## src/rtl/ten_gig_pkg.sv

```systemverilog
// Shared types and constants for the 10G link supervisor.
package ten_gig_pkg;

  typedef enum logic [2:0] {
    ST_OFF,
    ST_RESET,
    ST_WAIT_DONE,
    ST_WAIT_LINK,
    ST_UP,
    ST_FAIL
  } state_t;

  localparam int DROP_W = 8;

endpackage

```

## src/rtl/ten_gig_link_sup_ch.sv

```systemverilog
// Per-channel bring-up FSM: reset pulse, wait for reset-done, debounce the
// link qualifiers, watch the link while up and retry or give up on failure.
module ten_gig_link_sup_ch
  import ten_gig_pkg::*;
#(
  parameter int RESET_HOLD = 16,
  parameter int DEBOUNCE   = 1024,
  parameter int TIMEOUT    = 1000000,
  parameter int MAX_RETRY  = 3
) (
  input  logic              clk,
  input  logic              rst,
  input  logic              enable,
  input  logic              clear,
  input  logic              rst_done,
  input  logic              block_sync,
  input  logic              pma_link,
  input  logic              pcs_rx_link,
  output logic              ch_rst,
  output logic              link_up,
  output logic              link_fail,
  output logic [DROP_W-1:0] drop_cnt
);

  localparam int HOLD_W = $clog2(RESET_HOLD + 1);
  localparam int TMO_W  = $clog2(TIMEOUT + 1);
  localparam int DEB_W  = $clog2(DEBOUNCE + 1);

  localparam logic [HOLD_W-1:0] HOLD_LAST  = HOLD_W'(RESET_HOLD - 1);
  localparam logic [TMO_W-1:0]  TMO_LAST   = TMO_W'(TIMEOUT - 1);
  localparam logic [DEB_W-1:0]  DEB_LAST   = DEB_W'(DEBOUNCE - 1);
  localparam logic [3:0]        RETRY_LAST = 4'(MAX_RETRY);

  state_t              state, state_nxt;
  logic [HOLD_W-1:0]   hold_cnt, hold_nxt;
  logic [TMO_W-1:0]    tmo_cnt, tmo_nxt;
  logic [DEB_W-1:0]    deb_cnt, deb_nxt;
  logic [3:0]          retry_cnt, retry_nxt;
  logic [DROP_W-1:0]   drop_q, drop_nxt;
  logic                qual_ok;
  logic                attempt_fail;

  // Saturating increment for the link-drop counter.
  function automatic logic [DROP_W-1:0] drop_sat_inc(input logic [DROP_W-1:0] v);
    return (v == '1) ? v : v + 1'b1;
  endfunction

  assign qual_ok  = block_sync & pma_link & pcs_rx_link;
  assign drop_cnt = drop_q;

  // State and counter registers; reset returns everything to an idle OFF channel.
  always_ff @(posedge clk) begin
    if (rst) begin
      state     <= ST_OFF;
      hold_cnt  <= '0;
      tmo_cnt   <= '0;
      deb_cnt   <= '0;
      retry_cnt <= '0;
      drop_q    <= '0;
    end else begin
      state     <= state_nxt;
      hold_cnt  <= hold_nxt;
      tmo_cnt   <= tmo_nxt;
      deb_cnt   <= deb_nxt;
      retry_cnt <= retry_nxt;
      drop_q    <= drop_nxt;
    end
  end

  // Next-state, counter updates and Moore outputs.
  always_comb begin
    state_nxt    = state;
    hold_nxt     = hold_cnt;
    tmo_nxt      = tmo_cnt;
    deb_nxt      = deb_cnt;
    retry_nxt    = retry_cnt;
    drop_nxt     = drop_q;
    attempt_fail = 1'b0;
    ch_rst       = 1'b0;
    link_up      = 1'b0;
    link_fail    = 1'b0;

    case (state)
      ST_OFF: begin
        ch_rst = 1'b1;
        if (enable) state_nxt = ST_RESET;
      end
      ST_RESET: begin
        ch_rst = 1'b1;
        if (hold_cnt == HOLD_LAST) state_nxt = ST_WAIT_DONE;
        else                       hold_nxt  = hold_cnt + HOLD_W'(1);
      end
      ST_WAIT_DONE: begin
        if (rst_done)                state_nxt    = ST_WAIT_LINK;
        else if (tmo_cnt == TMO_LAST) attempt_fail = 1'b1;
        else                         tmo_nxt      = tmo_cnt + TMO_W'(1);
      end
      ST_WAIT_LINK: begin
        // Any qualifier dropout restarts the debounce window.
        deb_nxt = qual_ok ? deb_cnt + DEB_W'(1) : '0;
        if (qual_ok && deb_cnt == DEB_LAST) state_nxt    = ST_UP;
        else if (tmo_cnt == TMO_LAST)       attempt_fail = 1'b1;
        else                                tmo_nxt      = tmo_cnt + TMO_W'(1);
      end
      ST_UP: begin
        link_up   = 1'b1;
        retry_nxt = '0;
        if (!(qual_ok && rst_done)) begin
          drop_nxt  = drop_sat_inc(drop_q);
          state_nxt = ST_RESET;
        end
      end
      ST_FAIL: begin
        ch_rst    = 1'b1;
        link_fail = 1'b1;
        if (clear) state_nxt = ST_RESET;
      end
      default: state_nxt = ST_OFF;
    endcase

    if (attempt_fail) begin
      retry_nxt = retry_cnt + 4'd1;
      state_nxt = (retry_nxt == RETRY_LAST) ? ST_FAIL : ST_RESET;
    end

    // Clear wins over a simultaneous drop increment; it also releases FAIL.
    if (clear) begin
      retry_nxt = '0;
      drop_nxt  = '0;
      if (state_nxt == ST_FAIL) state_nxt = ST_RESET;
    end

    // Disable overrides every other transition and never counts a drop.
    if (!enable) begin
      state_nxt = ST_OFF;
      retry_nxt = '0;
      drop_nxt  = clear ? '0 : drop_q;
    end

    if (state_nxt != state) begin
      hold_nxt = '0;
      tmo_nxt  = '0;
      deb_nxt  = '0;
    end
  end

endmodule

```

## src/rtl/ten_gig_link_supervisor.sv

```systemverilog
// Supervises NUM_CH 10G PCS/PMA channels: synchronizes the asynchronous
// status inputs and runs one independent bring-up FSM per channel.
module ten_gig_link_supervisor
  import ten_gig_pkg::*;
#(
  parameter int NUM_CH     = 2,
  parameter int RESET_HOLD = 16,
  parameter int DEBOUNCE   = 1024,
  parameter int TIMEOUT    = 1000000,
  parameter int MAX_RETRY  = 3
) (
  input  logic                     i_sys_clk,
  input  logic                     i_rst,
  input  logic [NUM_CH-1:0]        i_ch_enable,
  input  logic                     i_clear,
  input  logic [NUM_CH-1:0]        i_rst_done,
  input  logic [NUM_CH-1:0]        i_block_sync,
  input  logic [NUM_CH-1:0]        i_pma_link,
  input  logic [NUM_CH-1:0]        i_pcs_rx_link,
  output logic [NUM_CH-1:0]        o_ch_rst,
  output logic [NUM_CH-1:0]        o_link_up,
  output logic [NUM_CH-1:0]        o_link_fail,
  output logic [DROP_W*NUM_CH-1:0] o_drop_cnt
);

  localparam int SW = 4 * NUM_CH;

  logic [SW-1:0] async_in;
  logic [SW-1:0] sync_p0, sync_p1;

  assign async_in = {i_pcs_rx_link, i_pma_link, i_block_sync, i_rst_done};

  // Two-flop synchronizer for all asynchronous status inputs.
  always_ff @(posedge i_sys_clk) begin
    if (i_rst) begin
      sync_p0 <= '0;
      sync_p1 <= '0;
    end else begin
      sync_p0 <= async_in;
      sync_p1 <= sync_p0;
    end
  end

  for (genvar n = 0; n < NUM_CH; n++) begin : g_ch
    ten_gig_link_sup_ch #(
      .RESET_HOLD (RESET_HOLD),
      .DEBOUNCE   (DEBOUNCE),
      .TIMEOUT    (TIMEOUT),
      .MAX_RETRY  (MAX_RETRY)
    ) u_ch (
      .clk         (i_sys_clk),
      .rst         (i_rst),
      .enable      (i_ch_enable[n]),
      .clear       (i_clear),
      .rst_done    (sync_p1[n]),
      .block_sync  (sync_p1[NUM_CH + n]),
      .pma_link    (sync_p1[2*NUM_CH + n]),
      .pcs_rx_link (sync_p1[3*NUM_CH + n]),
      .ch_rst      (o_ch_rst[n]),
      .link_up     (o_link_up[n]),
      .link_fail   (o_link_fail[n]),
      .drop_cnt    (o_drop_cnt[DROP_W*n +: DROP_W])
    );
  end

endmodule

```

## config.mk

```make
export PLATFORM = asap7
export DESIGN_NAME = ten_gig_link_supervisor
export DESIGN_NICKNAME = d
export VERILOG_FILES = /design/src/rtl/ten_gig_pkg.sv /design/src/rtl/ten_gig_link_sup_ch.sv /design/src/rtl/ten_gig_link_supervisor.sv
export SDC_FILE = /design/constraint.sdc
export NUM_CORES = 1
export LEC_CHECK = 0
export CELL_PAD_IN_SITES_DETAIL_PLACEMENT = 1
export CELL_PAD_IN_SITES_GLOBAL_PLACEMENT = 2
export CORE_ASPECT_RATIO = 0.9
export CORE_MARGIN = 0.75
export CORE_UTILIZATION = 46
export CORNER = TC
export DETAILED_ROUTE_END_ITERATION = 7
export DONT_BUFFER_PORTS = 1
export HOLD_SLACK_MARGIN = 5.0
export PLACE_DENSITY = 0.95
export SETUP_SLACK_MARGIN = 2.0
export SYNTH_ARGS = -nofsm -noshare
export SYNTH_HDL_FRONTEND = slang
export SYNTH_SLANG_ARGS = --single-unit
```

## constraint.sdc

```tcl
# times in ps, capacitances in fF
create_clock -name i_sys_clk -period 1200 [get_ports i_sys_clk]
set_clock_uncertainty 15 [all_clocks]
set_input_delay 120 -clock i_sys_clk [delete_from_list [all_inputs] [get_ports i_sys_clk]]
set_output_delay 120 -clock i_sys_clk [all_outputs]
set_load 0.5 [all_outputs]
```

==> results.md <==
- Fin Setup TNS: 0 ps
- Vias: between 5000 and 6000
- Post-Syn Area: ~84 um^2
- CP peak stage delay: around 79 ps
- M4 WL: 97 um
- CTS max path bufs: 2
- Hold buffers post-CTS: 0
- Share of the synthesized area in the top cell type: 0.4089
- I/O Buffers: 0
- Vias in the first global route: between 5000 and 6000
- Core Box Area: roughly 180 um^2
- # resized after CTS: 0
- Post-place setup slack: just over 700 ps
- FF+latch count, synth: around 120
- Row count: 47
- Root Buffer: BUFx4
- Synth area leaders: DFFHQNx1, XOR2x2, AND3x1, OR4x1, NAND2x1
- Wl on M2: approximately 620 um
- Adder-Cell Fraction of Synth Area: 0
- DRT Wirelength: 1.486 mm
- Hold Path Class: in -> reg
- Die H: ~14 um
- Dominant synthesized flop cell: DFFHQNx1
- Warning count from the yosys run: 1
- TritonCTS Buffers: 17
- Starting Density: 0.4669
- Largest net degree at the start of global routing: 37
- DPL Wire Length: approximately 1.0 mm
- DRT Pass-1 Iters: 4
- Layout area overhead: 6.481%
- P_int: approximately 0.00022 W
- Minimum clock period: approximately 480 ps
- Seq pwr share: 0.441
- Commonest non-fill, non-tap cells in the layout: DFFHQNx1, INVx1, AND3x1
- Register area share after synthesis: 0.4089
- Max-Cap Viols: 0
- Tcrit/Tclk final: 0.4010
- # setup viols final: 0
- Yosys cell types: 31
- Top Metal Used: M5
- Critical Path AT: between 500 and 600 ps
- CP Max Fanout: 36
- XOR/XNOR Fraction of Synth Area: 0.07642
- Logic pwr share: 0.022
- Pwr Total: 0.0002689 W
- Slowest cell on crit path: XNOR2x2
- Clock Pin Slew Worst Setup and Hold Paths: 14 ps
- TritonCTS clock tree: done
- Pins over their slew limit: 0
- Gr ovfl total: 0
- Largest family of logic cells by synthesized area: simple AND/OR/NAND/NOR gates
- Clock latency on the worst-skew pair: 85 ps
- RSZ-0062 raised after global routing: false
- Commonest non-fill, non-tap cell in the layout: DFFHQNx1
- Drc violations: 0
- Routability Congestion: roughly 0.55
- Least-Margin Pin Slew: 145.9 ps
- Clock power share: 0.537
- WL/cell: between 2 and 2.5 um
- Kind of critical path: reg -> reg
- Crit. End Element: flop
- Worst setup margin: roughly 720 ps
- CP required: approximately 1300 ps
- Power per cell area: ~3000 nW/um^2
- Leak Pwr: between 80 and 90 nW
- Post-Syn Nets: 643
- Switching fraction of total power: 0.1979
- Ys async rst share: 0
- Worst setup SP type: flop
- Fraction of layout cells with a size suffix above 1: 0.2946
- Via/cell ratio: roughly 7.6
- Fin. Hold Viols: 0
- Post-CTS repair timing setup buffer count: 0
- Switching power: ~0.000053 W
- 1st-iter DRT viols: 170
- Simple-gate share of the synthesized area: 0.3419
- DR WL M3: between 700 and 800 um
- Yosys top cell by area: DFFHQNx1
- Max VDD drop: a little over 0.9 mV
- Top delay family on crit path: simple AND/OR/NAND/NOR gates
- CTS H-tree lvls: 4
- N_diodes: 0
- First-pass GRT wire length: roughly 2.5 mm
- Net count, final: around 630
- Die footprint: roughly 230 um^2
- Horiz. Die Dim: 15.76 um
- Relative slew slack: 0.5440
- IO Pins: 35
- Clock tree sinks: 118
- Fmax: approximately 2100 MHz
- Cell Chain, Critical Path: OR4x1, OR5x1, OA21x2, OA21x2, AND2x2, OR4x1, XNOR2x2, AND4x2
- Buffers plus inverters on the worst setup path: 0
- Compound-Gate Fraction of Synth Area: 0.1078
- Post-DRT Antenna Nets: 0
- Status: finished clean
- Post-synthesis cell count: between 600 and 700
- Total track usage: 0.08343
- Avg Cell Area, Syn: between 0.1 and 0.15 um^2
- # fillers: ~1100
synth_stat cells (2+ instances only):
cell / instances
AND2x2: 34
AND3x1: 46
AND3x2: 16
AND4x1: 18
AND4x2: 15
AND5x1: 7
AO21x1: 19
AOI21x1: 7
BUFx2: 20
BUFx3: 5
BUFx6f: 8
DFFHQNx1: 118
INVx1: 51
INVx2: 3
NAND2x1: 39
NOR2x1: 18
NOR3x1: 2
OA211x2: 11
OA21x2: 16
OA33x2: 2
OAI21x1: 26
OR2x2: 16
OR3x1: 39
OR4x1: 37
OR5x1: 14
XNOR2x2: 13
XOR2x2: 26
power groups by stage:
| stage | Combinational [W] | Clock, W | Sequential, W |
|---|---|---|---|
| 4_1_cts | 0.00000597 | 0.000145 | 0.000119 |
| 5_1_grt | 0.00000633 | 0.000149 | 0.000118 |
| 3_3_place_gp | 0.00000587 | 0 | 0.000122 |
| 6_report | 0.00000597 | 0.000144 | 0.000119 |
| 3_5_place_dp | 0.00000597 | 0 | 0.000122 |
| 2_1_floorplan | 0.00000742 | 0 | 0.000122 |
metal layers:
metal | global-route usage | vias up
M1 | - | 2195
M2 | 0.1857 | 3056
M3 | 0.1684 | 222
M4 | 0.02958 | 31
M5 | 0.02204 | 0
M6 | 0 | 0
M7 | 0 | -
sequential cells by signal (all words and copies together), names as in the netlist:
register	count
g_ch.u_ch.retry_cnt	8
g_ch.u_ch.state	6
g_ch.u_ch.hold_cnt	10
g_ch.u_ch.tmo_cnt	40
g_ch.u_ch.deb_cnt	22
g_ch.u_ch.drop_cnt	16
sync_p1	8
sync_p0	8
area by class of cell:
cell class	count	area, um^2	area share
Clock buffer	28	5.555	0.06200
Tap cell	94	2.741	0.03059
Clock inverter	3	0.2187	0.002441
Inverter	54	2.406	0.02685
Sequential cell	118	34.41	0.3841
Multi-Input combinational cell	425	44.26	0.4941
stage by stage:
stage	hold slack, ps	instance area (um^2)	util	cells
finish	15.04	89.59	0.4971	722
global route	9.843	89.59	0.4971	722
CTS	12.66	89.59	0.4971	722
detailed placement	31.30	83.82	0.4651	691
global placement	31.52	83.82	0.4651	691
floorplan	30.10	84.14	-	630
final timing paths:
| check | from | endpoint | slack, ps | cells past startpoint |
|---|---|---|---|---|
| setup / recovery | g_ch[1].u_ch.deb_cnt[0]$_SDFFE_PP0P_ | g_ch[1].u_ch.tmo_cnt[6]$_SDFFE_PP0P_ | 719 | 8 |
| hold / removal | i_rst | sync_p1[0]$_SDFF_PP0_ | 15 | 1 |
| setup reg to reg | g_ch[1].u_ch.deb_cnt[0]$_SDFFE_PP0P_ | g_ch[1].u_ch.tmo_cnt[6]$_SDFFE_PP0P_ | 719 | 8 |
| hold reg to reg | sync_p0[1]$_SDFF_PP0_ | sync_p1[1]$_SDFF_PP0_ | 28 | 1 |
worst register-to-register path: stages (launching register included):
cell and delay [ps]:
DFFHQNx1 76, OR4x1 45, OR5x1 61, OA21x2 35
OA21x2 30, AND2x2 21, OR4x1 44, XNOR2x2 79
AND4x2 62
kinds of logic (layout without fill, tap and decap cells):
kind of cell / after synthesis / count (layout)
and+or+nand+nor: 302 / 302
xor gates and xnor gates: 40 / 40
buffers and inverters: 87 / 85
DFF: 118 / 118
AOI/OAI and AO/OA: 83 / 83
Power figures use the tool's default switching activity.
